===== src/rtl/gcn_pkg.sv =====
// Shared types and sizing for the GCN argmax read-out stage.
// Build option ARGMAX_PIPE_EN (see gcn_argmax_reader) does not change anything in this package.
package gcn_pkg;

   localparam int FEATURE_ROWS          = 6;
   localparam int WEIGHT_COLS           = 3;
   localparam int DOT_PROD_WIDTH        = 16;
   localparam int COUNTER_FEATURE_WIDTH = $clog2(FEATURE_ROWS);
   localparam int MAX_ADDRESS_WIDTH     = 2;

   typedef logic [DOT_PROD_WIDTH-1:0]        dot_t;
   typedef logic [COUNTER_FEATURE_WIDTH-1:0] row_idx_t;
   typedef logic [MAX_ADDRESS_WIDTH-1:0]     cls_idx_t;

   typedef enum logic [1:0] {
      IDLE,
      READ,
      DONE
   } rd_state_t;

endpackage


===== src/rtl/argmax_unit.sv =====
// Combinational argmax over one row of class scores.
// Scores are unsigned; ties go to the lowest index, so an all-equal row yields 0.
module argmax_unit
   import gcn_pkg::*;
(
   input  logic [WEIGHT_COLS-1:0][DOT_PROD_WIDTH-1:0] scores_i,
   output cls_idx_t                                   idx_o
);

   dot_t best;

   // NOTE: blocking assignments are intended here; the running maximum must update
   // within the same loop pass so that each comparison sees the previous winner.
   always_comb begin
      best  = scores_i[0];
      idx_o = '0;
      for (int c = 1; c < WEIGHT_COLS; c++) begin
         if (scores_i[c] > best) begin
            best  = scores_i[c];
            idx_o = cls_idx_t'(c);
         end
      end
   end

endmodule


===== src/rtl/gcn_argmax_reader.sv =====
// Walks the FM*WM*ADJ result memory row by row and stores the argmax class of every node.
// Defining ARGMAX_PIPE_EN inserts one register stage between the memory and the comparator.
module gcn_argmax_reader
   import gcn_pkg::*;
(
   input  logic                                            clk,
   input  logic                                            reset,
   input  logic                                            ADJ_fm_wm_done,
   input  logic [WEIGHT_COLS-1:0][DOT_PROD_WIDTH-1:0]      fm_wm_adj_row_mem_out,
   output logic [COUNTER_FEATURE_WIDTH-1:0]                read_MAX_adj_row,
   output logic [FEATURE_ROWS-1:0][MAX_ADDRESS_WIDTH-1:0]  max_addi_answer,
   output logic                                            done
);

   rd_state_t state_q, state_d;
   row_idx_t  row_q, row_d;
   logic      done_q, done_d;
   logic [FEATURE_ROWS-1:0][MAX_ADDRESS_WIDTH-1:0] ans_q, ans_d;

   logic      rd_fire;
   logic      wr_en;
   row_idx_t  wr_row;
   cls_idx_t  wr_cls;
   logic      drain_pending;
   logic [WEIGHT_COLS-1:0][DOT_PROD_WIDTH-1:0] cmp_data;

`ifdef ARGMAX_PIPE_EN
   logic      pipe_vld_q;
   row_idx_t  pipe_row_q;
   logic [WEIGHT_COLS-1:0][DOT_PROD_WIDTH-1:0] pipe_data_q;

   // The valid bit follows rd_fire, so an abort in READ drops it on the same edge.
   always_ff @(posedge clk or negedge reset) begin
      if (!reset) begin
         pipe_vld_q  <= 1'b0;
         pipe_row_q  <= '0;
         pipe_data_q <= '0;
      end else begin
         pipe_vld_q <= rd_fire;
         if (rd_fire) begin
            pipe_row_q  <= row_q;
            pipe_data_q <= fm_wm_adj_row_mem_out;
         end
      end
   end

   assign cmp_data      = pipe_data_q;
   assign wr_en         = pipe_vld_q;
   assign wr_row        = pipe_row_q;
   assign drain_pending = pipe_vld_q;
`else
   assign cmp_data      = fm_wm_adj_row_mem_out;
   assign wr_en         = rd_fire;
   assign wr_row        = row_q;
   assign drain_pending = 1'b0;
`endif

   argmax_unit u_argmax (
      .scores_i (cmp_data),
      .idx_o    (wr_cls)
   );

   // Row counter is parked at 0 outside READ so the address output needs no extra mux.
   always_comb begin
      state_d = state_q;
      row_d   = row_q;
      done_d  = done_q;
      rd_fire = 1'b0;
      case (state_q)
         IDLE: begin
            row_d  = '0;
            done_d = 1'b0;
            if (ADJ_fm_wm_done) state_d = READ;
         end
         READ: begin
            if (!ADJ_fm_wm_done) begin
               state_d = IDLE;
               row_d   = '0;
            end else begin
               rd_fire = 1'b1;
               if (row_q == row_idx_t'(FEATURE_ROWS-1)) begin
                  state_d = DONE;
                  row_d   = '0;
               end else begin
                  row_d = row_q + 1'b1;
               end
            end
         end
         DONE: begin
            if (!ADJ_fm_wm_done) begin
               state_d = IDLE;
               done_d  = 1'b0;
            end else if (!drain_pending) begin
               done_d = 1'b1;
            end
         end
         default: begin
            state_d = IDLE;
            row_d   = '0;
            done_d  = 1'b0;
         end
      endcase
   end

   always_comb begin
      ans_d = ans_q;
      if (wr_en) ans_d[wr_row] = wr_cls;
   end

   // NOTE: the answer file is a handful of flops that must read 0 straight out of
   // reset, so it is reset like the control state rather than left uninitialised.
   always_ff @(posedge clk or negedge reset) begin
      if (!reset) begin
         state_q <= IDLE;
         row_q   <= '0;
         done_q  <= 1'b0;
         ans_q   <= '0;
      end else begin
         state_q <= state_d;
         row_q   <= row_d;
         done_q  <= done_d;
         ans_q   <= ans_d;
      end
   end

   assign read_MAX_adj_row = row_q;
   assign max_addi_answer  = ans_q;
   assign done             = done_q;

endmodule


===== config.mk =====
export PLATFORM = asap7
export DESIGN_NAME = gcn_argmax_reader
export DESIGN_NICKNAME = d
export VERILOG_FILES = /design/src/rtl/gcn_pkg.sv /design/src/rtl/argmax_unit.sv /design/src/rtl/gcn_argmax_reader.sv
export SDC_FILE = /design/constraint.sdc
export NUM_CORES = 1
export LEC_CHECK = 0
export ABC_CLOCK_PERIOD_IN_PS = 580
export BUFFER_PORTS_ARGS = -buffer_cell BUFx2_ASAP7_75t_R
export CAP_MARGIN = 15
export CORE_AREA = 0.5 0.5 12.6 12.8
export CORNER = BC
export CTS_CLUSTER_DIAMETER = 15
export DETAILED_ROUTE_END_ITERATION = 12
export DIE_AREA = 0 0 13.1 13.3
export HOLD_SLACK_MARGIN = 5.0
export PLACE_DENSITY = 0.57
export SKIP_CTS_REPAIR_TIMING = 1
export SLEW_MARGIN = 20
export SYNTH_ARGS = -nofsm -noshare
export SYNTH_HDL_FRONTEND = slang
export SYNTH_SLANG_ARGS = --single-unit

===== constraint.sdc =====
# times in ps, capacitances in fF
create_clock -name clk -period 580 [get_ports clk]
set_input_delay 116 -clock clk [delete_from_list [all_inputs] [get_ports clk]]
set_output_delay 116 -clock clk [all_outputs]
set_load 0.5 [all_outputs]

===== asap7_excerpts/config.mk =====
# Some lines of asap7/config.mk
# The design's config.mk overrides what is set with ?=.
export DONT_USE_CELLS          = *x1p*_ASAP7* *xp*_ASAP7*
export DONT_USE_CELLS          += SDF* ICG*
export PLACE_DENSITY ?= 0.60
export MIN_ROUTING_LAYER       ?= M2
export MIN_CLK_ROUTING_LAYER   ?= M4
export MAX_ROUTING_LAYER       ?= M7

===== asap7_excerpts/tech.lef =====
# Some lines of asap7/lef/asap7_tech_1x_201209.lef
LAYER M2
  TYPE ROUTING ;
  DIRECTION HORIZONTAL ;
  WIDTH 0.018 ;
  PITCH 0.045 0.036 ;
END M2
LAYER M3
  TYPE ROUTING ;
  DIRECTION VERTICAL ;
  PITCH 0.036 ;
  WIDTH 0.018 ;
END M3
LAYER M4
  TYPE ROUTING ;
  DIRECTION HORIZONTAL ;
  PITCH 0.048 ;
  WIDTH 0.024 ;
END M4
LAYER M5
  TYPE ROUTING ;
  DIRECTION VERTICAL ;
  PITCH 0.048 ;
  WIDTH 0.024 ;
END M5
LAYER M6
  TYPE ROUTING ;
  DIRECTION HORIZONTAL ;
  PITCH 0.064 ;
  WIDTH 0.032 ;
END M6
LAYER M7
  TYPE ROUTING ;
  DIRECTION VERTICAL ;
  PITCH 0.064 ;
  WIDTH 0.032 ;
  TYPE ROUTING ;
  DIRECTION VERTICAL ;
END M7
# Some lines of asap7/lef/asap7sc7p5t_28_R_1x_220121a.lef
SITE asap7sc7p5t
  CLASS CORE ;
  SIZE 0.054 BY 0.270 ;
END asap7sc7p5t

===== asap7_excerpts/setRC.tcl =====
# Some lines of asap7/setRC.tcl
# kohm/um and fF/um, for estimates until the routed wires are extracted.
set_layer_rc -layer M2 -resistance 4.62311E-02 -capacitance 1.84542E-01
set_layer_rc -layer M3 -resistance 3.63251E-02 -capacitance 1.53955E-01
set_layer_rc -layer M4 -resistance 2.03083E-02 -capacitance 1.89434E-01
set_layer_rc -layer M5 -resistance 1.93005E-02 -capacitance 1.71593E-01
set_layer_rc -layer M6 -resistance 1.18619E-02 -capacitance 1.76146E-01
set_layer_rc -layer M7 -resistance 1.25311E-02 -capacitance 1.47030E-01
set_wire_rc -signal -resistance 3.23151E-02 -capacitance 1.73323E-01
set_wire_rc -clock -resistance 5.13971E-02 -capacitance 1.44549E-01

===== asap7_excerpts/cells.lib =====
/* An excerpt, not the whole library; the values are those that the flow read. Cells: for some kinds
   of gate, the type with the most total area after synthesis (run 1). Some cells of the worst setup
   path after synthesis (run 1) are included. Some of that path's arcs have their delay table, in
   full. Of an arc's conditions, only those that set its delay on the path are kept. Units and
   nominal conditions, the same in each file, are given once. Other cells, attributes and tables are
   omitted. */
/* asap7/lib/NLDM/asap7sc7p5t_INVBUF_RVT_FF_nldm_220122.lib.gz */
library (asap7sc7p5t_INVBUF_RVT_FF_nldm_211120) {
  delay_model : table_lookup;
  capacitive_load_unit (1,ff);
  leakage_power_unit : "1pW";
  time_unit : "1ps";
  voltage_unit : "1V";
  nom_temperature : 0;
  nom_voltage : 0.77;
  operating_conditions (PVT_0P77V_0C) {
    process : 1;
    temperature : 0;
    voltage : 0.77;
  }
  lu_table_template (delay_template_7x7_x1) {
    variable_1 : input_net_transition;
    variable_2 : total_output_net_capacitance;
  }
  cell (BUFx6f_ASAP7_75t_R) {
    area : 0.1458;
    pin (Y) {
      direction : output;
      function : "A";
      timing () {
        related_pin : "A";
        timing_sense : positive_unate;
        timing_type : combinational;
        cell_fall (delay_template_7x7_x1) {
          index_1 ("5, 10, 20, 40, 80, 160, 320");
          index_2 ("2.88, 5.76, 11.52, 23.04, 46.08, 92.16, 184.32");
          values ( \
            "11.6621, 13.293, 16.0337, 20.8956, 30.1405, 48.369, 84.7359", \
            "13.3651, 14.9841, 17.745, 22.5971, 31.841, 50.0699, 86.4332", \
            "16.4406, 18.0847, 20.795, 25.6444, 34.9128, 53.1437, 89.5148", \
            "20.8547, 22.59, 25.426, 30.38, 39.6808, 57.9089, 94.2168", \
            "27.0463, 28.9333, 31.9833, 37.1106, 46.4456, 64.7215, 101.006", \
            "35.7222, 37.8226, 41.1084, 46.4533, 55.8543, 74.0139, 110.301", \
            "48.2373, 50.5824, 54.2681, 60.1279, 69.7688, 87.9994, 124.265" \
          );
        }
      }
    }
    pin (A) {
      direction : input;
      capacitance : 1.33316;
    }
  }
}
/* asap7/lib/NLDM/asap7sc7p5t_OA_RVT_FF_nldm_211120.lib.gz */
library (asap7sc7p5t_OA_RVT_FF_nldm_211120) {
  cell (OA211x2_ASAP7_75t_R) {
    area : 0.11664;
    leakage_power () {
      value : 109.87;
    }
    pin (Y) {
      direction : output;
      function : "(A1 * B * C) + (A2 * B * C)";
    }
    pin (A1) {
      direction : input;
      capacitance : 0.541166;
    }
    pin (A2) {
      direction : input;
      capacitance : 0.570419;
    }
    pin (B) {
      direction : input;
      capacitance : 0.437017;
    }
    pin (C) {
      direction : input;
      capacitance : 0.447261;
    }
  }
}
/* asap7/lib/NLDM/asap7sc7p5t_SIMPLE_RVT_FF_nldm_211120.lib.gz */
library (asap7sc7p5t_SIMPLE_RVT_FF_nldm_250407) {
  lu_table_template (delay_template_7x7) {
    variable_1 : input_net_transition;
    variable_2 : total_output_net_capacitance;
  }
  cell (NAND2x1_ASAP7_75t_R) {
    area : 0.08748;
    cell_leakage_power : 73.0228;
    leakage_power () {
      value : 73.0228;
    }
    pin (Y) {
      direction : output;
      function : "(!A) + (!B)";
    }
    pin (A) {
      direction : input;
      capacitance : 1.07898;
    }
    pin (B) {
      direction : input;
      capacitance : 1.08055;
    }
  }
  cell (OR3x1_ASAP7_75t_R) {
    area : 0.08748;
    cell_leakage_power : 72.8067;
    leakage_power () {
      value : 72.8067;
    }
    pin (Y) {
      direction : output;
      function : "(A) + (B) + (C)";
    }
    pin (A) {
      direction : input;
      capacitance : 0.653695;
    }
    pin (B) {
      direction : input;
      capacitance : 0.613187;
    }
    pin (C) {
      direction : input;
      capacitance : 0.646268;
    }
  }
  cell (XNOR2x1_ASAP7_75t_R) {
    area : 0.17496;
    pin (Y) {
      direction : output;
      function : "(A * B) + (!A * !B)";
      timing () {
        related_pin : "B";
        timing_sense : positive_unate;
        timing_type : combinational;
        when : "A";
        cell_rise (delay_template_7x7) {
          index_1 ("5, 10, 20, 40, 80, 160, 320");
          index_2 ("0.72, 1.44, 2.88, 5.76, 11.52, 23.04, 46.08");
          values ( \
            "14.3222, 15.7682, 18.2231, 22.494, 30.3464, 45.5787, 75.8628", \
            "15.2475, 16.6891, 19.1478, 23.4367, 31.2991, 46.5346, 76.8268", \
            "16.9695, 18.4264, 20.9045, 25.2026, 33.086, 48.3294, 78.6228", \
            "19.5197, 21.0044, 23.5344, 27.9265, 35.9312, 51.2158, 81.4997", \
            "23.2016, 24.7284, 27.3424, 31.7906, 39.8175, 55.2088, 85.5677", \
            "27.9449, 29.6063, 32.3423, 36.9622, 45.0867, 60.4646, 90.863", \
            "33.4665, 35.3585, 38.4442, 43.3694, 51.7756, 67.3256, 97.8166" \
          );
        }
      }
    }
    pin (A) {
      direction : input;
      capacitance : 1.68122;
    }
    pin (B) {
      direction : input;
      capacitance : 1.69924;
    }
  }
}
/* asap7/lib/NLDM/asap7sc7p5t_SEQ_RVT_FF_nldm_220123.lib */
library (asap7sc7p5t_SEQ_RVT_FF_nldm_220123) {
  cell (DFFASRHQNx1_ASAP7_75t_R) {
    area : 0.37908;
    leakage_power () {
      value : 190.671;
    }
    pin (QN) {
      direction : output;
      function : "IQN";
    }
    pin (CLK) {
      direction : input;
      capacitance : 0.503152;
    }
    pin (D) {
      direction : input;
      capacitance : 0.623429;
    }
    pin (RESETN) {
      direction : input;
      capacitance : 0.802909;
    }
    pin (SETN) {
      direction : input;
      capacitance : 1.16446;
    }
    ff (IQN,IQNN) {
      clear : "!SETN";
      clocked_on : "CLK";
      next_state : "!D";
      preset : "!RESETN";
    }
  }
}

Use of the excerpt's cells after synthesis (run 1)

Instances and area:

| library cell                  | number | area (sq um) |
|---|---|---|
| DFFASRHQNx1                   | 18     | 6.823 |
| NAND2x1                       | 43     | 3.762 |
| OA211x2                       | 26     | 3.033 |
| OR3x1                         | 32     | 2.799 |
| BUFx6f                        | 8      | 1.166 |
| XNOR2x1                       | 3      | 0.525 |
| types not in the excerpt (41) | 288    | 30.633 |
| all cells                     | 418    | 48.741 |

Slew, load and delay along the worst setup path after synthesis (run 1)

OpenSTA, ideal clock, no wires.

Path type: in2reg
Input arrival: 116.0 ps

Arcs:

| library cell | pins    | edge in and out | slew at the input (ps) | fanout | output load (fF) | arc delay (ps) | output arrival (ps) |
|---|---|---|---|---|---|---|---|
| BUFx3        | A to Y  | rise to rise    | 0.0                    | 6      | 6.94             | 15.8           | 131.8 |
| XNOR2x1      | B to Y  | rise to rise    | 16.9                   | 1      | 0.66             | 16.3           | 148.1 |
| AND4x2       | A to Y  | rise to rise    | 11.7                   | 7      | 4.83             | 32.4           | 180.4 |
| AND4x2       | B to Y  | rise to rise    | 22.4                   | 5      | 5.89             | 37.3           | 217.7 |
| BUFx2        | A to Y  | rise to rise    | 25.6                   | 10     | 5.91             | 24.8           | 242.5 |
| AO21x1       | A2 to Y | rise to rise    | 20.7                   | 2      | 1.87             | 19.6           | 262.1 |
| AO21x1       | B to Y  | rise to rise    | 14.6                   | 2      | 1.22             | 14.3           | 276.4 |
| AND3x2       | B to Y  | rise to rise    | 11.1                   | 2      | 2.25             | 23.3           | 299.7 |
| XNOR2x2      | B to Y  | rise to fall    | 12.8                   | 2      | 1.02             | 25.5           | 325.2 |
| OA211x2      | C to Y  | fall to fall    | 7.5                    | 1      | 0.53             | 26.1           | 351.3 |
| AO221x1      | B2 to Y | fall to fall    | 9.0                    | 3      | 2.56             | 26.4           | 377.7 |
| BUFx6f       | A to Y  | fall to fall    | 17.6                   | 10     | 9.60             | 19.2           | 396.9 |
| OR3x1        | A to Y  | fall to fall    | 11.8                   | 1      | 0.44             | 18.7           | 415.6 |
| OA211x2      | C to Y  | fall to fall    | 7.5                    | 1      | 0.62             | 26.2           | 441.9 |

Arrival: 441.9 ps
Required time: 574.1 ps
Path slack: 132.2 ps

==> results of run 1 <==
## layout make-up
type	count	share of cell area
inverters	61	0.04850
clock buffers	3	0.005566
multi-input cells	316	0.6692
tie cells	18	0.01431
repair buffers	68	0.09064
flip-flops and latches	18	0.1240
well taps	90	0.04771
## cell usage in the layout, fill, tap and decap left out, types with 2 or more instances in the layout
master	n
OR3x1	32
AOI221x1	4
BUFx3	2
AO221x1	7
INVx1	61
AOI21x1	4
AND2x2	13
MAJx2	4
AND5x1	4
NAND2x1	43
AO31x2	6
AO211x2	2
XNOR2x1	3
AO222x2	2
OA31x2	3
NOR2x1	7
AO32x1	7
OA211x2	26
AOI22x1	3
OAI21x1	7
TIEHIx1	18
AND4x2	3
XNOR2x2	15
AND3x1	14
OA22x2	7
AND4x1	11
AO22x1	4
AO21x1	15
OR2x2	11
BUFx4	3
DFFASRHQNx1	18
OR5x1	6
OR4x1	13
NAND3x1	5
XOR2x2	11
NOR3x1	5
OA21x2	11
BUFx2	66
## cell families after synthesis
logic type / count (synthesis) / synth area share
and+or+nand+nor: 171 / 0.3437
AOI/OAI and AO/OA: 112 / 0.3045
buffers and inverters: 83 / 0.1038
xor gates and xnor gates: 29 / 0.09632
DFF: 18 / 0.1400
adders and majority gates: 4 / 0.01077
other: 1 / 0.0008974
## sequential cells by signal (all words and copies together) (netlist names)
signal / count
done: 1
max_addi_answer: 12
read_MAX_adj_row: 3
state_q: 2
## worst reg2reg max path: stages, from the launching register on
cell         delay [ps]
DFFASRHQNx1          58
NAND2x1              18
OR3x1                26
OR3x1                36
OR2x2                25
OR3x1                23
NAND3x1              13
## layer usage
layer  GRT usage  vias to the layer above  routed length, µm
M1             -                     1640                  -
M4      0.008237                       43                 70
M6             0                        0                  0
M7             0                        -                  0
M5       0.01664                        0                 33
M2        0.1873                     2331                463
M3        0.1738                      222                585
## worst min path at each step
stage / to / slack, ps / cells past startpoint
6_report: read_MAX_adj_row[1]$_DFFE_PN0N_ / 44 / 1
5_1_grt: read_MAX_adj_row[1]$_DFFE_PN0N_ / 46 / 1
4_1_cts: read_MAX_adj_row[1]$_DFFE_PN0N_ / 43 / 1
3_5_place_dp: read_MAX_adj_row[1]$_DFFE_PN0N_ / 43 / 1
3_3_place_gp: read_MAX_adj_row[1]$_DFFE_PN0N_ / 43 / 1
2_1_floorplan: read_MAX_adj_row[1]$_DFFE_PN0N_ / 41 / 1
## power by group
part / leakage, nW / switching, mW / total (mW) / internal, mW
logic: 31.0 / 0.0585 / 0.118 / 0.0599
registers: 2.01 / 0.00293 / 0.0432 / 0.0403
clock network: 0.228 / 0.0137 / 0.0261 / 0.0125
total: 33.2 / 0.0751 / 0.188 / 0.113
## Yosys cell counts (7+ instances only)
master / count
AND2x2: 13
AND3x1: 14
AND4x1: 11
AO21x1: 15
AO221x1: 7
AO32x1: 7
BUFx6f: 8
DFFASRHQNx1: 18
INVx1: 61
NAND2x1: 43
NOR2x1: 7
OA211x2: 26
OA21x2: 11
OA22x2: 7
OAI21x1: 7
OR2x2: 11
OR3x1: 32
OR4x1: 13
XNOR2x2: 15
XOR2x2: 11
==> run metrics, run 1 <==
status complete, no violations; skew final 1.554 ps; Area Growth Syn to Fin 12.86%; first-pass GRT wire length 1.830 mm; first-pass iteration count of the detailed router 3; Die X 13.10 µm; Top Family by Delay on Critical Path compound AO/OA/AOI/OAI gates; Critical Path Sink max_addi_answer[5]$_DFFE_PN0P_; Netlist Area Pre-Place 48.74 µm²; hpwl dp 901.9 µm; Fmax 2027 MHz; total power 187.8 µW; critical path depth 12; critical path's slowest cell AO221x1; Critical Path Fanout Max 16; number of global-route vias before repair 3,942; clk slew on worst S/H paths 15 ps; crit share post-route 0.8506; Worst Setup SP fm_wm_adj_row_mem_out[13]; GP Congestion 0.5485; pwr/cell area 3414 nW/µm²; via count 4,236; Buf/Inv on CP 1; clock sinks 18; Core Util, Final 0.3760; final wirelength 1.152 mm; DIE HEIGHT 13.30 µm; Primary FF master, synth DFFASRHQNx1; clock latency on the worst-skew pair 37 ps; Crit Path Class in2reg; DRT antenna net count 0; worst-case reg-to-reg path depth 6; Final setup violation count 0; gr usage total 0.08041; Cell Chain, Critical Path BUFx2 -> XNOR2x1 -> AND4x2 -> AND4x2 -> OAI21x1 -> AND2x2 -> OA211x2 -> OA211x2 -> OA211x2 -> AO221x1 -> OR3x1 -> OA211x2; min-delay worst type reg2reg; Initial Util 0.3331; CP required 613 ps; R2R Path Start state_q[1]$_DFFE_PN0P_; Hold Path Origin read_MAX_adj_row[1]$_DFFE_PN0N_; RR Endpoint max_addi_answer[6]$_DFFE_PN0P_; DP Area 54.70 µm²; CP Launch Type primary input; GRT Residual Overflow 0; relative slew slack 0.6618; Max stage delay on crit path 51 ps; dpl ws 52.48 ps; Placed Cells 571; Async SR Flop Fraction 1.000; Die Area 174.2 µm²; Reg area 6.823 µm²; Core Region 146.3 µm²; final non-filler cell area 55.01 µm²; crit path time final 493.4 ps; setup TNS 0 ps; I/O pin cnt 67; DR DRC count 0; Hold Worst Slack 44.28 ps; sequential fraction of the synthesis area 0.1400; CP arrival 526 ps; RSZ-0062 raised after global routing no; 1st-iter DRT viols 91; Max IR drop VDD 1094 µV; Slew Limit Fails 0; ranking of synthesized cells by area DFFASRHQNx1 (14%), NAND2x1 (7.7%), OA211x2 (6.2%); Setup WS post-layout 86.63 ps; layout cell share with drive strength beyond 1 0.3967; setup slack, reg-to-reg 367 ps; final std cells w/o fill 574; multi-input combinational cell area 36.81 µm²; Synth area leader DFFASRHQNx1; DR vias/cell 7.380; # port buffers 66; layout net count 537; # diodes 0; nature of the critical path endpoint flip-flop; Synth Instances 418; # rows 45; TritonCTS buffer count 3; Yosys reg bits 18; # H-tree levels 1; YS warnings 1; Yosys top cell area share 0.1400; CTS tree built; fillers 775; clock buffer depth 2; Post-Syn Area per Cell 0.1166 µm²; buffer type at the clock tree root BUFx4; largest net degree at the start of global routing 20; Synth cell types 47; Least-Margin Pin Slew 108.2 ps; Routed WL per cell 2.007 µm; Hold Vio Cnt, Final 0; leak pwr 33.19 nW; most used cell, CP OA211x2; max-cap violation count 0
(Power assumes the default switching activity.)
==> run 2, diff against run 1 <==
--- a/config.mk
+++ b/config.mk
@@ -8,15 +8,17 @@
 export ABC_CLOCK_PERIOD_IN_PS = 580
 export BUFFER_PORTS_ARGS = -buffer_cell BUFx2_ASAP7_75t_R
 export CAP_MARGIN = 15
-export CORE_AREA = 0.5 0.5 12.6 12.8
+export CORE_AREA = 0.5 0.5 10.3 10.5
 export CORNER = BC
 export CTS_CLUSTER_DIAMETER = 15
 export DETAILED_ROUTE_END_ITERATION = 12
-export DIE_AREA = 0 0 13.1 13.3
+export DIE_AREA = 0 0 10.8 11
 export HOLD_SLACK_MARGIN = 5.0
-export PLACE_DENSITY = 0.57
+export PLACE_DENSITY = 0.59
 export SKIP_CTS_REPAIR_TIMING = 1
 export SLEW_MARGIN = 20
 export SYNTH_ARGS = -nofsm -noshare
 export SYNTH_HDL_FRONTEND = slang
+export SYNTH_HIERARCHICAL = 1
+export SYNTH_MINIMUM_KEEP_SIZE = 0
 export SYNTH_SLANG_ARGS = --single-unit
==> run 2 against run 1 <==
- total power decreased by 6.1%
- maximum frequency increased by 8.1%
- sequential share of layout area increased by 5.1 points
- routed wire length decreased by 42%
- setup slack improved by 37 ps
- first-iteration DRC count decreased by 69%
- synthesized cell count decreased by 37%
- worst hold slack improved by 4.8 ps
- die area decreased by 32%
- cell count decreased by 27%
- utilization increased by 3.7 points
- critical endpoint is now max_addi_answer[2]$_DFFE_PN0P_
==> run metrics, run 2 <==
status complete, no violations; Die X 10.80 µm; Primary FF master, synth DFFASRHQNx1; Cell Chain, Critical Path BUFx2 -> XNOR2x1 -> OA211x2 -> AND4x1 -> OA211x2 -> AOI211x1 -> OR4x1 -> OA211x2 -> OA211x2 -> AND4x2 -> AO221x1 -> OAI22x1 -> AND3x1 -> AO21x1; Fmax 2192 MHz; hpwl dp 582.9 µm; final wirelength 664 µm; Synth Instances 265; RSZ-0062 raised after global routing no; worst-case reg-to-reg path depth 4; ranking of synthesized cells by area DFFASRHQNx1 (22%), OA21x2 (7.1%), INVx1 (6.3%); Slew Limit Fails 0; clk slew on worst S/H paths 22 ps; dpl ws 89.78 ps; most common cell after layout, fill and taps aside BUFx2; I/O pin cnt 67; sequential fraction of the synthesis area 0.2169; Critical Path Fanout Max 14; # H-tree levels 1; clock sinks 18; Async SR Flop Fraction 1.000; count leader, synth INVx1; crit path time final 456.2 ps; 1st-iter DRT viols 28; most used cell, CP OA211x2; gr usage total 0.07132; GRT Residual Overflow 0; CP required 601 ps; CP arrival 477 ps; setup TNS 0 ps; CP Launch Type primary input; # rows 36; first-pass iteration count of the detailed router 4; Yosys top cell area share 0.2169; via count 2,650; max-cap violation count 0; Synth cell types 43; Setup WS post-layout 123.8 ps; Yosys reg bits 18; Routed WL per cell 1.585 µm; TritonCTS buffer count 3; min-delay worst type reg2reg; skew final 2.089 ps; DIE HEIGHT 11 µm; critical path's slowest cell AOI211x1; Core Util, Final 0.4125; largest net degree at the start of global routing 19; first-pass GRT wire length 1.117 mm; DR DRC count 0; hold path depth 1; Hold Vio Cnt, Final 0; buffer type at the clock tree root BUFx2; Max stage delay on crit path 55 ps; Max IR drop VDD 1123 µV; Synth area leader DFFASRHQNx1; commonest cells in the synthesized netlist INVx1 (45), OA21x2 (22), NAND2x1 (19); Netlist Area Pre-Place 31.46 µm²; CTS tree built; crit share post-route 0.7866; relative slew slack 0.6481; Die Area 118.8 µm²; Crit Path Class in2reg; Area Growth Syn to Fin 23.86%; layout cell share with drive strength beyond 1 0.4352; Least-Margin Pin Slew 112.6 ps; leak pwr 21.49 nW; Final setup violation count 0; nature of the critical path endpoint flip-flop; pwr/cell area 4524 nW/µm²; clock buffer depth 2; number of global-route vias before repair 2,580; Post-Syn Area per Cell 0.1187 µm²; Initial Util 0.3330; DR vias/cell 6.325; # port buffers 66; Largest register FFs 12; GP Congestion 0.5285; most frequent cells in the layout BUFx2 (69), INVx1 (45), OA21x2 (22), NAND2x1 (19); # diodes 0; layout net count 399; DRT antenna net count 0; clock latency on the worst-skew pair 33 ps; Core Region 94.48 µm²; YS warnings 33
==> run 2: changes by cell type after synthesis, sizes merged, moves of 6 or more <==
cell,change
OA22,-6
OR4,-11
BUF,-17
AND4,-10
OR3,-15
INV,-13
AO32,-6
OA211,-14
OR2,-10
OA21,+11
NAND2,-25
==> run 2: worst max-delay path, delay by kind of cell <==
family | cells | cell delay (ps)
AO/OA/AOI/OAI | 8 | 219
AND/OR/NAND/NOR | 4 | 108
XOR/XNOR | 1 | 17
buffers and inverters | 1 | 15
==> run 2: logic make-up after synthesis <==
| kind of cell | share of synthesized area |
|---|---|
| AOI/OAI and AO/OA | 0.3082 |
| DFF | 0.2169 |
| other | 0.001390 |
| and+or+nand+nor | 0.2539 |
| adders and majority gates | 0.02502 |
| buffers and inverters | 0.08573 |
| xor gates and xnor gates | 0.1089 |
==> run 2: final timing paths <==
path,start,endpoint,slack [ps]
hold / removal,read_MAX_adj_row[2]$_DFFE_PN0N_,read_MAX_adj_row[2]$_DFFE_PN0N_,49
hold reg to reg,read_MAX_adj_row[2]$_DFFE_PN0N_,read_MAX_adj_row[2]$_DFFE_PN0N_,49
min in group asynchronous,reset,state_q[1]$_DFFE_PN0P_,86
setup / recovery,fm_wm_adj_row_mem_out[15],max_addi_answer[2]$_DFFE_PN0P_,124
max in group asynchronous,reset,done$_DFFE_PN0N_,480
setup reg to reg,state_q[1]$_DFFE_PN0P_,max_addi_answer[5]$_DFFE_PN0P_,423
==> run 2: area by class of cell <==
cell class                 instances  area [µm²]
tie                               18      0.7873
sequential                        18       6.823
inverter                          48       2.158
timing repair buffer              66       4.811
tap                               72       2.100
multi-input combinational        193       21.90
clock buffer                       4      0.3937
fill                             521       55.51
==> run 2: where the power goes <==
part | total, mW | switching (mW) | internal (mW)
clock | 0.0293 | 0.0145 | 0.0147
sequential | 0.0496 | 0.00439 | 0.0452
combinational | 0.0974 | 0.0447 | 0.0527
total | 0.176 | 0.0636 | 0.113
==> run 2: routing by layer <==
layer  track usage  routed length [µm]  share of wire
M7               0                   0              0
M6               0                   0              0
M5         0.01571                  20          0.030
M4         0.01615                  54          0.081
M3          0.1510                 338           0.51
M2          0.1616                 250           0.38
==> run 2: through the flow <==
stage	hold WS, ps	std cells	instance area, µm²	power [mW]
6_report	49.04	419	38.97	0.1763
5_1_grt	50.05	419	38.97	0.1836
4_1_cts	48.64	419	38.97	0.1775
3_5_place_dp	48.13	415	38.58	0.1487
3_3_place_gp	46.97	415	38.58	0.1484
2_1_floorplan	44.48	282	32.21	0.1231
==> run 3, diff against run 2 <==
--- a/config.mk
+++ b/config.mk
@@ -5,7 +5,7 @@
 export SDC_FILE = /design/constraint.sdc
 export NUM_CORES = 1
 export LEC_CHECK = 0
-export ABC_CLOCK_PERIOD_IN_PS = 580
+export ABC_CLOCK_PERIOD_IN_PS = 480
 export BUFFER_PORTS_ARGS = -buffer_cell BUFx2_ASAP7_75t_R
 export CAP_MARGIN = 15
 export CORE_AREA = 0.5 0.5 10.3 10.5
==> constraint.sdc (replaced) <==
# times in ps, capacitances in fF
create_clock -name clk -period 480 [get_ports clk]
set_input_delay 96 -clock clk [delete_from_list [all_inputs] [get_ports clk]]
set_output_delay 96 -clock clk [all_outputs]
set_load 0.5 [all_outputs]
==> run 3 against run 2 <==
- total power is 15% higher
- combinational power grew 21%
- worst hold slack got worse by 0.56 ps
- critical endpoint unchanged
- largest cell class unchanged
==> run metrics, run 3 (synthesized netlist as in run 2, its figures left out) <==
dpl ws 35.78 ps; first-pass iteration count of the detailed router 2; Fmax 2442 MHz; final std cells w/o fill 420; via count 2,661; nature of the critical path endpoint flip-flop; Buf/Inv on CP 2; layout net count 401; skew final 2.500 ps; Placed Cells 417; Hold Vio Cnt, Final 0; I/O pin cnt 67; GRT Residual Overflow 0; Area Growth Syn to Fin 23.86%; buffer type at the clock tree root BUFx2; # rows 36; CP arrival 429 ps; status complete, no violations; most common cell after layout, fill and taps aside BUFx2; Cell Chain, Critical Path BUFx2 -> XNOR2x1 -> OA211x2 -> AND4x1 -> OA211x2 -> AOI211x1 -> BUFx3 -> OR3x1 -> AND3x1 -> OA222x2 -> AO21x1 -> AO221x1 -> OAI22x1 -> AND3x1 -> AO21x1; Largest register FFs 12; Initial Util 0.3330; Max stage delay on crit path 31 ps; relative slew slack 0.8088; GP Congestion 0.5331; Final setup violation count 0; total power 203.0 µW; Core Util, Final 0.4125; hpwl dp 602.1 µm; # port buffers 66; crit path time final 409.5 ps; layout cell share with drive strength beyond 1 0.4368; 1st-iter DRT viols 29; Top Family by Delay on Critical Path compound AO/OA/AOI/OAI gates; # diodes 0; first-pass GRT wire length 1.128 mm; CTS tree built; Core Region 94.48 µm²; number of global-route vias before repair 2,563; Critical Path Fanout Max 8; clock buffer depth 2; leak pwr 21.56 nW; Max IR drop VDD 1455 µV; clock latency on the worst-skew pair 32 ps; clock sinks 18; DR DRC count 0; DIE HEIGHT 11 µm; # H-tree levels 1; final wirelength 684 µm; gr usage total 0.07296; pwr/cell area 5210 nW/µm²; most frequent cells in the layout BUFx2 (69), INVx1 (45), OA21x2 (22), NAND2x1 (19); critical path's slowest cell AOI211x1; Die Area 118.8 µm²; CP required 500 ps; min-delay worst type reg2reg; largest net degree at the start of global routing 19; crit share post-route 0.8532; clk slew on worst S/H paths 21 ps; max-cap violation count 0; Die X 10.80 µm; setup slack, reg-to-reg 320 ps; DR vias/cell 6.336; Routed WL per cell 1.629 µm; DRT antenna net count 0; Least-Margin Pin Slew 61.18 ps; RSZ-0062 raised after global routing no; setup TNS 0 ps; TritonCTS buffer count 3; Setup WS post-layout 70.45 ps; Slew Limit Fails 0; CP Launch Type primary input; Crit Path Class in2reg
[run 3: changes by cell type in the layout (fill, tap and decap cells not counted)]
cell	previous run	this run
BUFx3	0	2
BUFx8	1	0
[run 3: where the power goes]
part           total [mW]  switching [mW]  internal, mW
registers          0.0599         0.00516        0.0547
logic               0.118          0.0545        0.0640
clock network      0.0247          0.0161       0.00856
total               0.203          0.0757         0.127
[run 3: area by class of cell]
cell class / count / area (µm²)
clock buffer: 3 / 0.2187
fill: 544 / 55.51
inverter: 48 / 2.158
multi-input combinational: 193 / 21.90
sequential: 18 / 6.823
tap: 72 / 2.100
tie: 18 / 0.7873
timing repair buffer: 68 / 4.986
[run 3: worst register-to-register path: stages (launching register included)]
cell         delay [ps]
DFFASRHQNx1          58
NAND2x1              13
OR5x1                46
NAND2x1              14
OA21x2               17
[run 3: final timing paths]
check,cells after the start,endpoint,startpoint
setup / recovery,15,max_addi_answer[2]$_DFFE_PN0P_,fm_wm_adj_row_mem_out[30]
hold / removal,2,max_addi_answer[2]$_DFFE_PN0P_,max_addi_answer[2]$_DFFE_PN0P_
setup reg to reg,4,max_addi_answer[9]$_DFFE_PN0P_,state_q[1]$_DFFE_PN0P_
hold reg to reg,2,max_addi_answer[2]$_DFFE_PN0P_,max_addi_answer[2]$_DFFE_PN0P_
max in group asynchronous,1,max_addi_answer[4]$_DFFE_PN0P_,reset
min in group asynchronous,1,state_q[0]$_DFFE_PN0P_,reset
[run 3: per-layer routing]
layer | global-route usage | wire length (µm)
M2 | 0.1770 | 272
M3 | 0.1428 | 331
M4 | 0.01544 | 53
M5 | 0.02059 | 26
M6 | 0 | 0
M7 | 0 | 0
[run 3: through the flow]
stage | cell area, µm² | hold WS [ps]
finish | 38.97 | 48.48
floorplan | 32.21 | 44.48
global placement | 38.75 | 48.13
detailed placement | 38.75 | 48.39
CTS | 38.97 | 48.57
global route | 38.97 | 49.67
